<file path="src/rtl/s100_bus_pkg.sv">
// Shared types and index constants for the S-100 bus cycle generator.
// Status vectors and synchronised-input vectors are addressed through the constants below.
package s100_bus_pkg;

  typedef enum logic [2:0] {IDLE, SYNC, STVAL, STROBE, DONE} bus_state_t;

  typedef enum logic [2:0] {MRD, FETCH, MWR, IOIN, IOOUT, INTA} cyc_type_t;

  localparam int STAT_MEMR = 0;
  localparam int STAT_M1   = 1;
  localparam int STAT_INP  = 2;
  localparam int STAT_OUT  = 3;
  localparam int STAT_MWRT = 4;
  localparam int STAT_INTA = 5;
  localparam int STAT_N_WO = 6;
  localparam int STAT_W    = 7;

  localparam int IN_XRDY   = 0;
  localparam int IN_RDY    = 1;
  localparam int IN_N_HALT = 2;
  localparam int IN_N_WR   = 3;
  localparam int IN_N_RD   = 4;
  localparam int IN_N_IORQ = 5;
  localparam int IN_N_MREQ = 6;
  localparam int IN_N_M1   = 7;
  localparam int IN_W      = 8;

  localparam int CNT_W = 4;

  function automatic logic [STAT_W-1:0] status_of(cyc_type_t t);
    logic [STAT_W-1:0] s;
    s = '0;
    s[STAT_N_WO] = 1'b1;
    case (t)
      MRD:   s[STAT_MEMR] = 1'b1;
      FETCH: begin s[STAT_MEMR] = 1'b1; s[STAT_M1] = 1'b1; end
      MWR:   begin s[STAT_MWRT] = 1'b1; s[STAT_N_WO] = 1'b0; end
      IOIN:  s[STAT_INP] = 1'b1;
      IOOUT: begin s[STAT_OUT] = 1'b1; s[STAT_N_WO] = 1'b0; end
      INTA:  begin s[STAT_M1] = 1'b1; s[STAT_INTA] = 1'b1; end
      default: s = s;
    endcase
    return s;
  endfunction

endpackage

</file>
<file path="src/rtl/s100_sync2.sv">
// Two-flop synchroniser, one independent chain per bit.
// RST_VAL sets each chain to the input's inactive level so reset never fakes activity.
module s100_sync2 #(
  parameter int             W       = 1,
  parameter logic [W-1:0]   RST_VAL = '0
) (
  input  logic         clk,
  input  logic         srst,
  input  logic [W-1:0] d,
  output logic [W-1:0] q
);

  for (genvar gi = 0; gi < W; gi++) begin : g_bit
    logic [1:0] stage_reg;

    always_ff @(posedge clk) begin
      if (srst) begin
        stage_reg <= {2{RST_VAL[gi]}};
      end else begin
        stage_reg <= {stage_reg[0], d[gi]};
      end
    end

    assign q[gi] = stage_reg[1];
  end

endmodule

</file>
<file path="src/rtl/s100_bus_cycle_gen.sv">
// Turns Z80 strobes into sequenced S-100 status/control (SYNC, STVAL, strobe, done)
// and holds the CPU in WAIT until each bus cycle has completed.
module s100_bus_cycle_gen
  import s100_bus_pkg::*;
#(
  parameter int SYNC_CLKS       = 2,
  parameter int MIN_STROBE_CLKS = 2
) (
  input  logic pll0_2MHz,
  input  logic reset,
  input  logic cpu_n_m1,
  input  logic cpu_n_mreq,
  input  logic cpu_n_iorq,
  input  logic cpu_n_rd,
  input  logic cpu_n_wr,
  input  logic cpu_n_halt,
  input  logic s100_rdy,
  input  logic s100_xrdy,
  output logic s100_pSYNC,
  output logic s100_n_pSTVAL,
  output logic s100_pDBIN,
  output logic s100_n_pWR,
  output logic s100_sMEMR,
  output logic s100_sM1,
  output logic s100_sINP,
  output logic s100_sOUT,
  output logic s100_sMWRT,
  output logic s100_sINTA,
  output logic s100_sHLTA,
  output logic s100_n_sWO,
  output logic z80_n_wait,
  output logic bus_cycle_active
);

  logic [IN_W-1:0]   raw_in;
  logic [IN_W-1:0]   syn_in;
  logic              m1, mreq, iorq, rd, wr, rdy;
  logic              start;
  cyc_type_t         det_type, type_reg, type_next;
  bus_state_t        state_reg, state_next;
  logic [CNT_W-1:0]  cnt_reg, cnt_next;
  logic              wait_reg, wait_next;
  logic              is_write;
  logic              in_strobe;
  logic [STAT_W-1:0] status;

  always_comb begin
    raw_in            = '0;
    raw_in[IN_N_M1]   = cpu_n_m1;
    raw_in[IN_N_MREQ] = cpu_n_mreq;
    raw_in[IN_N_IORQ] = cpu_n_iorq;
    raw_in[IN_N_RD]   = cpu_n_rd;
    raw_in[IN_N_WR]   = cpu_n_wr;
    raw_in[IN_N_HALT] = cpu_n_halt;
    raw_in[IN_RDY]    = s100_rdy;
    raw_in[IN_XRDY]   = s100_xrdy;
  end

  s100_sync2 #(
    .W       (IN_W),
    .RST_VAL ({IN_W{1'b1}})
  ) u_sync (
    .clk  (pll0_2MHz),
    .srst (reset),
    .d    (raw_in),
    .q    (syn_in)
  );

  assign m1   = ~syn_in[IN_N_M1];
  assign mreq = ~syn_in[IN_N_MREQ];
  assign iorq = ~syn_in[IN_N_IORQ];
  assign rd   = ~syn_in[IN_N_RD];
  assign wr   = ~syn_in[IN_N_WR];
  assign rdy  = syn_in[IN_RDY] & syn_in[IN_XRDY];

  // Read wins over write when both strobes are seen; bare mreq (refresh) is ignored.
  always_comb begin
    start    = 1'b1;
    det_type = MRD;
    if (mreq && rd && m1)  det_type = FETCH;
    else if (mreq && rd)   det_type = MRD;
    else if (mreq && wr)   det_type = MWR;
    else if (iorq && m1)   det_type = INTA;
    else if (iorq && rd)   det_type = IOIN;
    else if (iorq && wr)   det_type = IOOUT;
    else                   start    = 1'b0;
  end

  always_ff @(posedge pll0_2MHz) begin
    if (reset) begin
      state_reg <= IDLE;
      type_reg  <= MRD;
      cnt_reg   <= '0;
      wait_reg  <= 1'b1;
    end else begin
      state_reg <= state_next;
      type_reg  <= type_next;
      cnt_reg   <= cnt_next;
      wait_reg  <= wait_next;
    end
  end

  // cnt_reg counts clocks already spent in SYNC (from 0) or in STROBE (from 1).
  always_comb begin
    state_next = state_reg;
    type_next  = type_reg;
    cnt_next   = cnt_reg;
    wait_next  = wait_reg;
    case (state_reg)
      IDLE: begin
        cnt_next  = '0;
        wait_next = 1'b1;
        if (start) begin
          state_next = SYNC;
          type_next  = det_type;
          wait_next  = 1'b0;
        end
      end
      SYNC: begin
        if (cnt_reg == CNT_W'(SYNC_CLKS - 1)) begin
          state_next = STVAL;
          cnt_next   = '0;
        end else begin
          cnt_next = cnt_reg + 1'b1;
        end
      end
      STVAL: begin
        state_next = STROBE;
        cnt_next   = CNT_W'(1);
      end
      STROBE: begin
        if (cnt_reg >= CNT_W'(MIN_STROBE_CLKS) && rdy) begin
          state_next = DONE;
          wait_next  = 1'b1;
        end else if (cnt_reg != '1) begin
          cnt_next = cnt_reg + 1'b1;
        end
      end
      DONE: begin
        wait_next = 1'b1;
        if (!rd && !wr && !iorq) state_next = IDLE;
      end
      default: state_next = IDLE;
    endcase
  end

  always_comb begin
    status            = '0;
    status[STAT_N_WO] = 1'b1;
    if (state_reg != IDLE) status = status_of(type_reg);
  end

  assign is_write  = (type_reg == MWR) || (type_reg == IOOUT);
  assign in_strobe = (state_reg == STROBE);

  assign s100_pSYNC       = (state_reg == SYNC);
  assign s100_n_pSTVAL    = (state_reg != STVAL);
  assign s100_pDBIN       = in_strobe && !is_write;
  assign s100_n_pWR       = !(in_strobe && is_write);
  assign s100_sMEMR       = status[STAT_MEMR];
  assign s100_sM1         = status[STAT_M1];
  assign s100_sINP        = status[STAT_INP];
  assign s100_sOUT        = status[STAT_OUT];
  assign s100_sMWRT       = status[STAT_MWRT];
  assign s100_sINTA       = status[STAT_INTA];
  assign s100_n_sWO       = status[STAT_N_WO];
  assign s100_sHLTA       = ~syn_in[IN_N_HALT];
  assign z80_n_wait       = wait_reg;
  assign bus_cycle_active = (state_reg != IDLE);

endmodule

</file>
<file path="config.mk">
export PLATFORM = ihp-sg13g2
export DESIGN_NAME = s100_bus_cycle_gen
export DESIGN_NICKNAME = d
export VERILOG_FILES = /design/src/rtl/s100_bus_pkg.sv /design/src/rtl/s100_sync2.sv /design/src/rtl/s100_bus_cycle_gen.sv
export SDC_FILE = /design/constraint.sdc
export NUM_CORES = 1
export LEC_CHECK = 0
export BUFFER_PORTS_ARGS = -buffer_cell sg13g2_buf_2
export CAP_MARGIN = 0
export CORE_MARGIN = 20
export CORE_UTILIZATION = 45
export CTS_CLUSTER_SIZE = 7
export DETAILED_ROUTE_END_ITERATION = 8
export GPL_ROUTABILITY_DRIVEN = 0
export GPL_TIMING_DRIVEN = 0
export PLACE_DENSITY = 0.78
export SETUP_SLACK_MARGIN = 0.15
export SLEW_MARGIN = 15
export SYNTH_ARGS = -nofsm -noshare
export SYNTH_HDL_FRONTEND = slang
export SYNTH_SLANG_ARGS = --single-unit
</file>
<file path="constraint.sdc">
create_clock -name pll0_2MHz -period 1.7 [get_ports pll0_2MHz]
set_input_delay 0.34 -clock pll0_2MHz [delete_from_list [all_inputs] [get_ports pll0_2MHz]]
set_output_delay 0.34 -clock pll0_2MHz [all_outputs]
set_load 0.02 [all_outputs]
</file>
==> results.txt, run 1 <==
First-pass DRT Iterations = 4
Kind of critical path = flip-flop to primary output
Hold Crit Class = flip-flop to flip-flop
Setup-failing EPs final = 0
Die Ht = 114.0 µm
Wire per inst = 20.07 µm
Antenna violations before repair = 0
# clock sinks = 27
Htree depth = 2
CP required = 1.36 ns
RSZ-0062 raised after global routing = false
Max reg flops = 16
ANT nets after route = 0
Worst clock skew = 0.003895 ns
CTS tree = done
Max-slew violation count = 0
DPL Wire Length = 3.334 mm
Wire length on Metal2 = 2.313 mm
Die width = 114.0 µm
Yosys cell types = 29
Total grt overflow = 0
N_taps = 0
Tmin final = 1.470 ns
Worst path max stage delay = 0.21 ns
Ratio of cells with drive above 1 in the final layout = 15.87%
First-pass GRT wire length = 6.732 mm
IO Port Bufs = 22
Max-fanout violation count = 0
Worst-path fanout max = 8
Crit path max-delay family = buffers and inverters
Fraction of the yosys area taken by sequential cells = 53.68%
Largest net degree at the start of global routing = 9
Skew-Pair Late Insertion Delay = 0.19 ns
CTS buffer count = 5
Synth Warn # = 1
Status = complete, no violations
Leakage = 136.0 nW
CTS clk-pin slew, worst paths = 0.05 ns
Initial Util = 49.31%
Synthesized area per cell = 16.88 µm²
Maximum vdd ir drop = 3.131 mV
Crit share post-route = 86.44%
Root Buffer = buf_4
Metal3 routed WL = 1.715 mm
Critical-path top delay cell = dfrbpq_1
Worst-Margin Slew = 0.4045 ns
PD cells = 384.6 mW/mm²
Final Hold Fails = 0
CP Cell Sequence = buf_16 > buf_1 > nor3_2 > inv_2 > and4_2 > buf_2
Overall power = 1.149 mW
Via count = 1148
Vias in the first global route = 1092
Gr usage total = 4.755%
Placed cell count = 200
DRC viols = 0
Die area = 0.01299 mm²
Final WL = 4.174 mm
FF+latch count, synth = 27
# Max-Cap Violations = 0
Buffers plus inverters on the worst setup path = 4
Register area = 0.001323 mm²
Worst slew margin = 83.87%
Area delta synth->final = 21.28%
Fill count = 285
Clock Path Buffers = 2
Row count = 18
Vias/cell = 5.519
Antenna Cells = 0
CP Capture Type = primary output
Crit path launch type = flip-flop
Fmax = 680.5 MHz
PostCTS Resize Cnt = 0
Nets = 219
Core ar. = 0.004997 mm²
Finished Layout Cells = 208
I/O pin count = 24
Multi-input logic area = 963.4 µm²
Mapped Area = 0.002464 mm²
Initial drt markers = 94
Setup TNS = 0 ns
WP data arrival = 1.13 ns
Post-Synthesis Cells = 146
Metal4 Wirelength = 146 µm
-- logic make-up (layout without fill, tap and decap cells) --
logic type	Yosys count	in the layout	share of synthesized area (%)
simple gates	76	76	28.72
other cells	1	27	0.2946
xor+xnor	1	1	0.5891
flops	27	27	53.68
buf+inv	19	55	6.922
mux	1	1	0.7364
compound gates	21	21	9.053
-- through the flow --
stage          utilization (%)  area [µm²]  hold WS (ns)  setup WS, ns
2_1_floorplan                -        2653        0.2665        0.5562
3_3_place_gp             57.08        2852        0.2689        0.5477
3_5_place_dp             57.95        2896        0.2697        0.3108
4_1_cts                  59.51        2974        0.2849        0.1879
5_1_grt                  59.80        2988        0.2938        0.1701
6_report                 59.80        2988        0.2848        0.2305
-- cell type report --
cell class / count / share of cell area, %
flip-flops and latches: 27 / 44.26
multi-input cells: 99 / 32.24
repair buffers: 30 / 8.622
tie cells: 27 / 6.557
plain buffers: 6 / 3.279
clock buffers: 5 / 2.429
inverters: 13 / 2.429
clock inverters: 1 / 0.1821
-- routing by layer --
| metal | track usage [%] | part of all wire, % | vias up |
|---|---|---|---|
| Metal1 | - | - | 622 |
| Metal2 | 13.56 | 55 | 493 |
| Metal3 | 6.388 | 41 | 33 |
| Metal4 | 0 | 3.5 | 0 |
| Metal5 | 0 | 0 | - |
-- path summary, 6_finish.rpt --
kind / startpoint / endpoint / slack (ns) / cells past startpoint
setup / recovery: state_reg[2] / s100_sOUT / 0.23 / 6
hold / removal: u_sync.g_bit[2].stage_reg[0] / u_sync.g_bit[2].stage_reg[1] / 0.28 / 1
setup reg to reg: state_reg[2] / z80_n_wait / 0.32 / 7
hold reg to reg: u_sync.g_bit[2].stage_reg[0] / u_sync.g_bit[2].stage_reg[1] / 0.28 / 1
-- cells in the mapped netlist (all sizes together) --
cell / count / share of area, %
a21oi: 6 / 2.2
a221oi: 5 / 2.9
a22oi: 3 / 1.3
and2: 5 / 1.8
and3: 2 / 1.0
and4: 1 / 0.66
buf: 6 / 4.0
dfrbpq: 27 / 54
inv: 13 / 2.9
mux2: 1 / 0.74
nand2: 7 / 2.1
nand2b: 6 / 2.2
nand3: 8 / 2.9
nand3b: 2 / 1.0
nand4: 1 / 0.44
nor2: 9 / 2.7
nor2b: 3 / 1.1
nor3: 6 / 2.5
nor4: 6 / 2.7
o21ai: 7 / 2.6
or2: 19 / 7.1
or3: 1 / 0.52
tiehi: 1 / 0.29
xnor2: 1 / 0.59
-- cell usage in the layout, fill, tap and decap left out, types with 7 or more instances in the layout --
master,instances
dfrbpq_1,27
tiehi,27
buf_2,22
or2_1,18
inv_1,13
buf_1,12
nor2_1,9
nand3_1,8
nand2_1,7
o21ai_1,7
-- power breakdown --
group          total, mW  switching, mW  internal [mW]
clock              0.240          0.129          0.111
sequential         0.848        0.00686          0.841
combinational     0.0621         0.0358         0.0263
-- what timing repair did --
action,CTS,global route
setup endpoints to repair,0,4
hold buffers,0,0
setup buffers,0,2
No activity file was read; power rests on OpenSTA's default activity.
==> run 2: changes to the inputs <==
--- a/config.mk
+++ b/config.mk
@@ -9,10 +9,10 @@
 export CAP_MARGIN = 0
 export CORE_MARGIN = 20
-export CORE_UTILIZATION = 45
+export CORE_UTILIZATION = 46
 export CTS_CLUSTER_SIZE = 7
 export DETAILED_ROUTE_END_ITERATION = 8
 export GPL_ROUTABILITY_DRIVEN = 0
 export GPL_TIMING_DRIVEN = 0
-export PLACE_DENSITY = 0.78
+export PLACE_DENSITY = 0.79
 export SETUP_SLACK_MARGIN = 0.15
 export SLEW_MARGIN = 15
==> constraint.sdc (replaced) <==
create_clock -name pll0_2MHz -period 1.7 [get_ports pll0_2MHz]
set_input_delay 0.17 -clock pll0_2MHz [delete_from_list [all_inputs] [get_ports pll0_2MHz]]
set_output_delay 0.17 -clock pll0_2MHz [all_outputs]
set_load 0.02 [all_outputs]
==> run 2 against run 1 <==
Net effect: combinational power down 0.8%; cell count down 0.96%; sequential share of layout area up 0.22 points; clock power about the same; worst setup slack better by 0.081 ns; utilization up 0.10 points; global-route usage up 0.059 points; wire length up 0.19%; register-to-register slack about the same; flip-flop and latch count unchanged; hold slack worse by 0.15 ns; largest cell class unchanged.
==> results.txt, run 2 (synthesis gave the netlist of run 1 again) <==
Status = complete, no violations
N_taps = 0 (unchanged)
Final Hold Fails = 0 (unchanged)
Worst-Margin Slew = 0.3966 ns (-0.007856 ns)
Hold-critical path depth = 2 (+1)
Hold Buf Count CTS = 0 (unchanged)
# Max-Cap Violations = 0 (unchanged)
CP Cell Sequence = buf_16 > buf_1 > nor3_2 > inv_2 > a221oi_1 > or2_1 > nand3_1
CP required = 1.78 ns (+0.42 ns)
RSZ-0062 raised after global routing = false
Vias/cell = 5.592 (+1.3%)
Largest net degree at the start of global routing = 9 (unchanged)
Nets = 217 (-0.91%)
Via count = 1152 (+0.35%)
Worst-path fanout max = 8 (unchanged)
Clock Path Buffers = 2 (unchanged)
R2R Setup Slk = 0.31 ns (about the same)
Die area = 0.01281 mm² (-1.4%)
CP Launch Point = state_reg[2]
Max-slew violation count = 0 (unchanged)
R2r endpoint = z80_n_wait
DPL Wire Length = 3.311 mm (-0.70%)
Root Buffer = buf_4
Worst path max stage delay = 0.28 ns (+0.07 ns)
Antenna violations before repair = 0 (unchanged)
Max-fanout violation count = 0 (unchanged)
CTS tree = done
DRC viols = 0 (unchanged)
Leakage = 138.6 nW (+1.9%)
Antenna Cells = 0 (unchanged)
Reg2Reg Depth = 7 (unchanged)
Buffers plus inverters on the worst setup path = 3 (-1)
Max reg flops = 16 (unchanged)
Setup-failing EPs final = 0 (unchanged)
Worst clock skew = 0.007814 ns (+0.003918 ns)
Crit path max-delay family = simple AND/OR/NAND/NOR gates
# clock sinks = 27 (unchanged)
ANT nets after route = 0 (unchanged)
Hold Crit Class = primary input to flip-flop
Vias in the first global route = 1046 (-4.2%)
IO Port Bufs = 22 (unchanged)
CTS clk-pin slew, worst paths = 0.05 ns (about the same)
Total grt overflow = 0 (unchanged)
Initial Util = 49.63% (+0.32 points)
Final WL = 4.182 mm (+0.19%)
First-pass GRT wire length = 6.602 mm (-1.9%)
Htree depth = 2 (unchanged)
Skew-Pair Late Insertion Delay = 0.20 ns (about the same)
CTS buffer count = 5 (unchanged)
Die Ht = 113.2 µm (-0.71%)
R2R Path Start = state_reg[2]
Ratio of cells with drive above 1 in the final layout = 16.02% (+0.15 points)
Endpoint of the worst hold path = u_sync.g_bit[1].stage_reg[0]
Setup TNS = 0 ns (unchanged)
Initial drt markers = 104 (+11%)
Final Util = 59.90% (+0.10 points)
Maximum vdd ir drop = 2.498 mV (-20%)
Area delta synth->final = 20.69%
Crit path launch type = flip-flop
Wire per inst = 20.30 µm (+1.2%)
First-pass DRT Iterations = 6 (+2)
Post-CTS Setup Bufs = 0 (unchanged)
Critical-path top delay cell = a221oi_1
HP Start = s100_rdy
CP Capture Type = flip-flop
Fmax = 720.0 MHz (+5.8%)
Kind of critical path = flip-flop to flip-flop
Row count = 18 (unchanged)
Die width = 113.2 µm (-0.71%)
Gr usage total = 4.814% (+0.059 points)
WP data arrival = 1.47 ns (+0.34 ns)
Worst slew margin = 84.18% (+0.31 points)
Core ar. = 0.004964 mm² (-0.65%)
PD cells = 387.6 mW/mm² (+0.78%)
PostCTS Resize Cnt = 0 (unchanged)
Crit share post-route = 81.70% (-4.7 points)
Tmin final = 1.389 ns (-0.08058 ns)
I/O pin count = 24 (unchanged)
Most frequent cells in the layout = dfrbpq_1, tiehi, buf_2
## run 2: changes by cell type in the layout (fill, tap and decap cells not counted)
cell and change:
buf_1 -2
## run 2: layer usage
| metal | vias to the layer above | GRT usage [%] | routed length [µm] |
|---|---|---|---|
| Metal1 | 614 | - | - |
| Metal2 | 494 | 14.06 | 2371 |
| Metal3 | 44 | 6.239 | 1647 |
| Metal4 | 0 | 0 | 164 |
| Metal5 | - | 0 | 0 |
## run 2: through the flow
step / setup slack [ns] / cells / cell area (µm²) / total power, mW / hold WS [ns]
after floorplan: 0.6127 / 172 / 2653 / 0.8973 / 0.2665
after global placement: 0.5493 / 194 / 2852 / 0.9132 / 0.2689
after detailed placement: 0.3260 / 200 / 2896 / 0.9190 / 0.2693
after CTS: 0.3114 / 206 / 2974 / 1.157 / 0.1349
after global routing: 0.2268 / 206 / 2974 / 1.188 / 0.1245
final: 0.3110 / 206 / 2974 / 1.153 / 0.1386
## run 2: how the worst max path moves through the flow
| stage | endpoint | depth (start not counted) |
|---|---|---|
| after floorplan | z80_n_wait | 6 |
| after global placement | z80_n_wait | 6 |
| after detailed placement | z80_n_wait | 7 |
| after CTS | z80_n_wait | 7 |
| after global routing | z80_n_wait | 7 |
| final | z80_n_wait | 7 |
## run 2: report_power, final
group	switching, mW	internal [mW]
Clock	0.133	0.111
Combinational	0.0356	0.0260
Sequential	0.00702	0.841
Total	0.175	0.977
## run 2: layout make-up
type                            count  area, µm²
Fill cell                         273       1990
Sequential cell                    27       1323
Multi-Input combinational cell     99      963.4
Timing Repair Buffer               28      243.1
Tie cell                           27      196.0
Buffer                              6      97.98
Clock buffer                        5      72.58
Inverter                           13      72.58
Clock inverter                      1      5.443
==> run 3: changes to the inputs <==
- ABC_AREA: default -> 1
- clock period: 1.7 -> 1.3 ns (I/O delays scaled with it)
==> run 3 against run 2 <==
Net effect: non-clock buffer count down 2; cell count up 11%; largest power group unchanged; highest routed layer unchanged; synthesized area up 0.15%; combinational power rose to 5.0 times the previous value; via count down 6.3%.
==> results.txt, run 3 <==
Status = complete, no violations
# clock sinks = 27 (unchanged)
Die area = 0.01282 mm² (about the same)
R2R Setup Slk = 0.24 ns (-0.07 ns)
Leakage = 134.5 nW (-2.9%)
CTS buffer count = 5 (unchanged)
Fill count = 283 (+3.7%)
Antenna Cells = 0 (unchanged)
Placed cell count = 217 (+8.5%)
Commonest register cell after synthesis = dfrbpq_1
First-pass GRT wire length = 5.940 mm (-10%)
Fmax = 908.4 MHz
Max reg flops = 16 (unchanged)
Initial Util = 49.71% (+0.073 points)
Largest net degree at the start of global routing = 9 (unchanged)
Final WL = 3.654 mm (-13%)
CP Capture Type = primary output
Wire per inst = 16.03 µm (-21%)
Leading area contributor after synthesis = dfrbpq_1
Most common cell after layout, fill and taps aside = tiehi
Nets = 239 (+10%)
Setup-failing EPs final = 0 (unchanged)
Kind of critical path = flip-flop to primary output
Skew-Pair Late Insertion Delay = 0.20 ns (about the same)
Vias in the first global route = 1039 (-0.67%)
Clock Path Buffers = 2 (unchanged)
ANT nets after route = 0 (unchanged)
Initial drt markers = 36 (-65%)
PD cells = 596.4 mW/mm² (+54%)
Area delta synth->final = 21.76%
Core ar. = 0.004964 mm² (unchanged)
Die width = 113.2 µm (about the same)
Worst-Margin Slew = 0.1828 ns (-0.2138 ns)
IO Port Bufs = 23 (+4.5%)
Worst clock skew = 0.007293 ns (-0.0005209 ns)
Hold Slack = 0.09253 ns (-0.04607 ns)
Worst-path fanout max = 5 (-3)
Vias/cell = 4.737 (-15%)
Most frequent cells in the layout = tiehi, nand2_1, dfrbpq_1
CTS tree = done
Post-Synthesis Cells = 166 (+14%)
Hold Crit Class = primary input to flip-flop
Htree depth = 2 (unchanged)
Most frequent cells after synthesis = dfrbpq_1, nand2_1, inv_1
Mapped Area = 0.002468 mm² (+0.15%)
Gr usage total = 4.190% (-0.62 points)
Setup TNS = 0 ns (unchanged)
Row count = 18 (unchanged)
CTS clk-pin slew, worst paths = 0.05 ns (about the same)
I/O pin count = 24 (unchanged)
Die Ht = 113.2 µm (about the same)
N_taps = 0 (unchanged)
Fraction of the yosys area taken by sequential cells = 53.60% (-0.081 points)
First-pass DRT Iterations = 4 (-2)
Maximum vdd ir drop = 9.703 mV (+290%)
Root Buffer = buf_4
DRC viols = 0 (unchanged)
RSZ-0062 raised after global routing = false
Synth top area share = 53.60% (-0.081 points)
CP required = 1.17 ns (-0.61 ns)
Max-slew violation count = 0 (unchanged)
Synthesized area per cell = 14.86 µm² (-12%)
Tmin final = 1.101 ns
Crit share post-route = 84.68%
FF+latch count, synth = 27 (unchanged)
Hold-critical path depth = 2 (unchanged)
Synth Warn # = 1 (unchanged)
DPL Wire Length = 2.873 mm (-13%)
Reg2Reg Depth = 10 (+3)
Crit path launch type = flip-flop
Hold Buf Count CTS = 0 (unchanged)
Max-fanout violation count = 0 (unchanged)
Cell with the most instances after synthesis = dfrbpq_1
Yosys cell types = 22 (-24%)
WP data arrival = 0.97 ns (-0.50 ns)
Antenna violations before repair = 0 (unchanged)
Area contributors post-synth = dfrbpq_1, nand2_1, nand2b_1
Worst slew margin = 92.71% (+8.5 points)
Finished Layout Cells = 228 (+11%)
Final Util = 60.53% (+0.62 points)
Via count = 1080 (-6.3%)
# Max-Cap Violations = 0 (unchanged)
Ratio of cells with drive above 1 in the final layout = 20.61% (+4.6 points)
Total grt overflow = 0 (unchanged)
Final Hold Fails = 0 (unchanged)
run 3: logic make-up (layout without fill, tap and decap cells):
family | count (synthesis) | in the layout | synth area share [%]
AND/OR/NAND/NOR | 96 | 96 | 33.31
flip-flops | 27 | 27 | 53.60
AO/OA/AOI/OAI | 17 | 17 | 6.322
other | 1 | 27 | 0.2941
buffers and inverters | 25 | 61 | 6.471
run 3: worst paths after layout:
kind | to | from
worst max-delay path | s100_n_pWR | state_reg[2]
worst min-delay path | u_sync.g_bit[3].stage_reg[0] | cpu_n_wr
worst max register to register | cnt_reg[1] | state_reg[2]
worst min register to register | u_sync.g_bit[6].stage_reg[1] | u_sync.g_bit[6].stage_reg[0]
run 3: worst max-delay path: stages, from the launching register on:
cell,delay [ns]
dfrbpq_1,0.25
inv_4,0.04
nand2_2,0.08
nor2_2,0.14
buf_1,0.10
nand2_1,0.05
buf_2,0.10
run 3: final cells by class:
class / count / area [µm²] / share of cell area [%]
sequential: 27 / 1326 / 44.14
timing repair buffer: 30 / 259.5 / 8.635
inverter: 23 / 143.3 / 4.771
multi-input combinational: 113 / 985.2 / 32.79
clock buffer: 5 / 72.58 / 2.415
clock inverter: 1 / 5.443 / 0.1812
buffer: 2 / 16.33 / 0.5435
tie: 27 / 196.0 / 6.522
run 3: per-stage QoR:
stage	setup slack [ns]	power [mW]	area [µm²]
2_1_floorplan	0.3311	1.386	2656
3_3_place_gp	0.2640	1.470	2865
3_5_place_dp	0.2521	1.478	2879
4_1_cts	0.1739	1.788	2957
5_1_grt	0.1378	1.875	3005
6_report	0.1992	1.792	3005
run 3: power breakdown:
group | switching, mW | internal (mW) | total (mW)
clock | 0.166 | 0.144 | 0.311
combinational | 0.189 | 0.123 | 0.311
sequential | 0.0259 | 1.14 | 1.17
run 3: routing by layer:
metal / vias to the layer above / wire [µm] / part of all wire, % / global-route usage (%)
Metal4: 0 / 79 / 2.2 / 0
Metal1: 640 / - / - / -
Metal5: - / 0 / 0 / 0
Metal2: 425 / 1940 / 53 / 10.58
Metal3: 15 / 1634 / 45 / 6.669
run 3: what timing repair did:
item	4_1_cts	5_1_grt
setup buffers	0	5
endpoints found under the setup margin	0	6
resized for setup	0	3
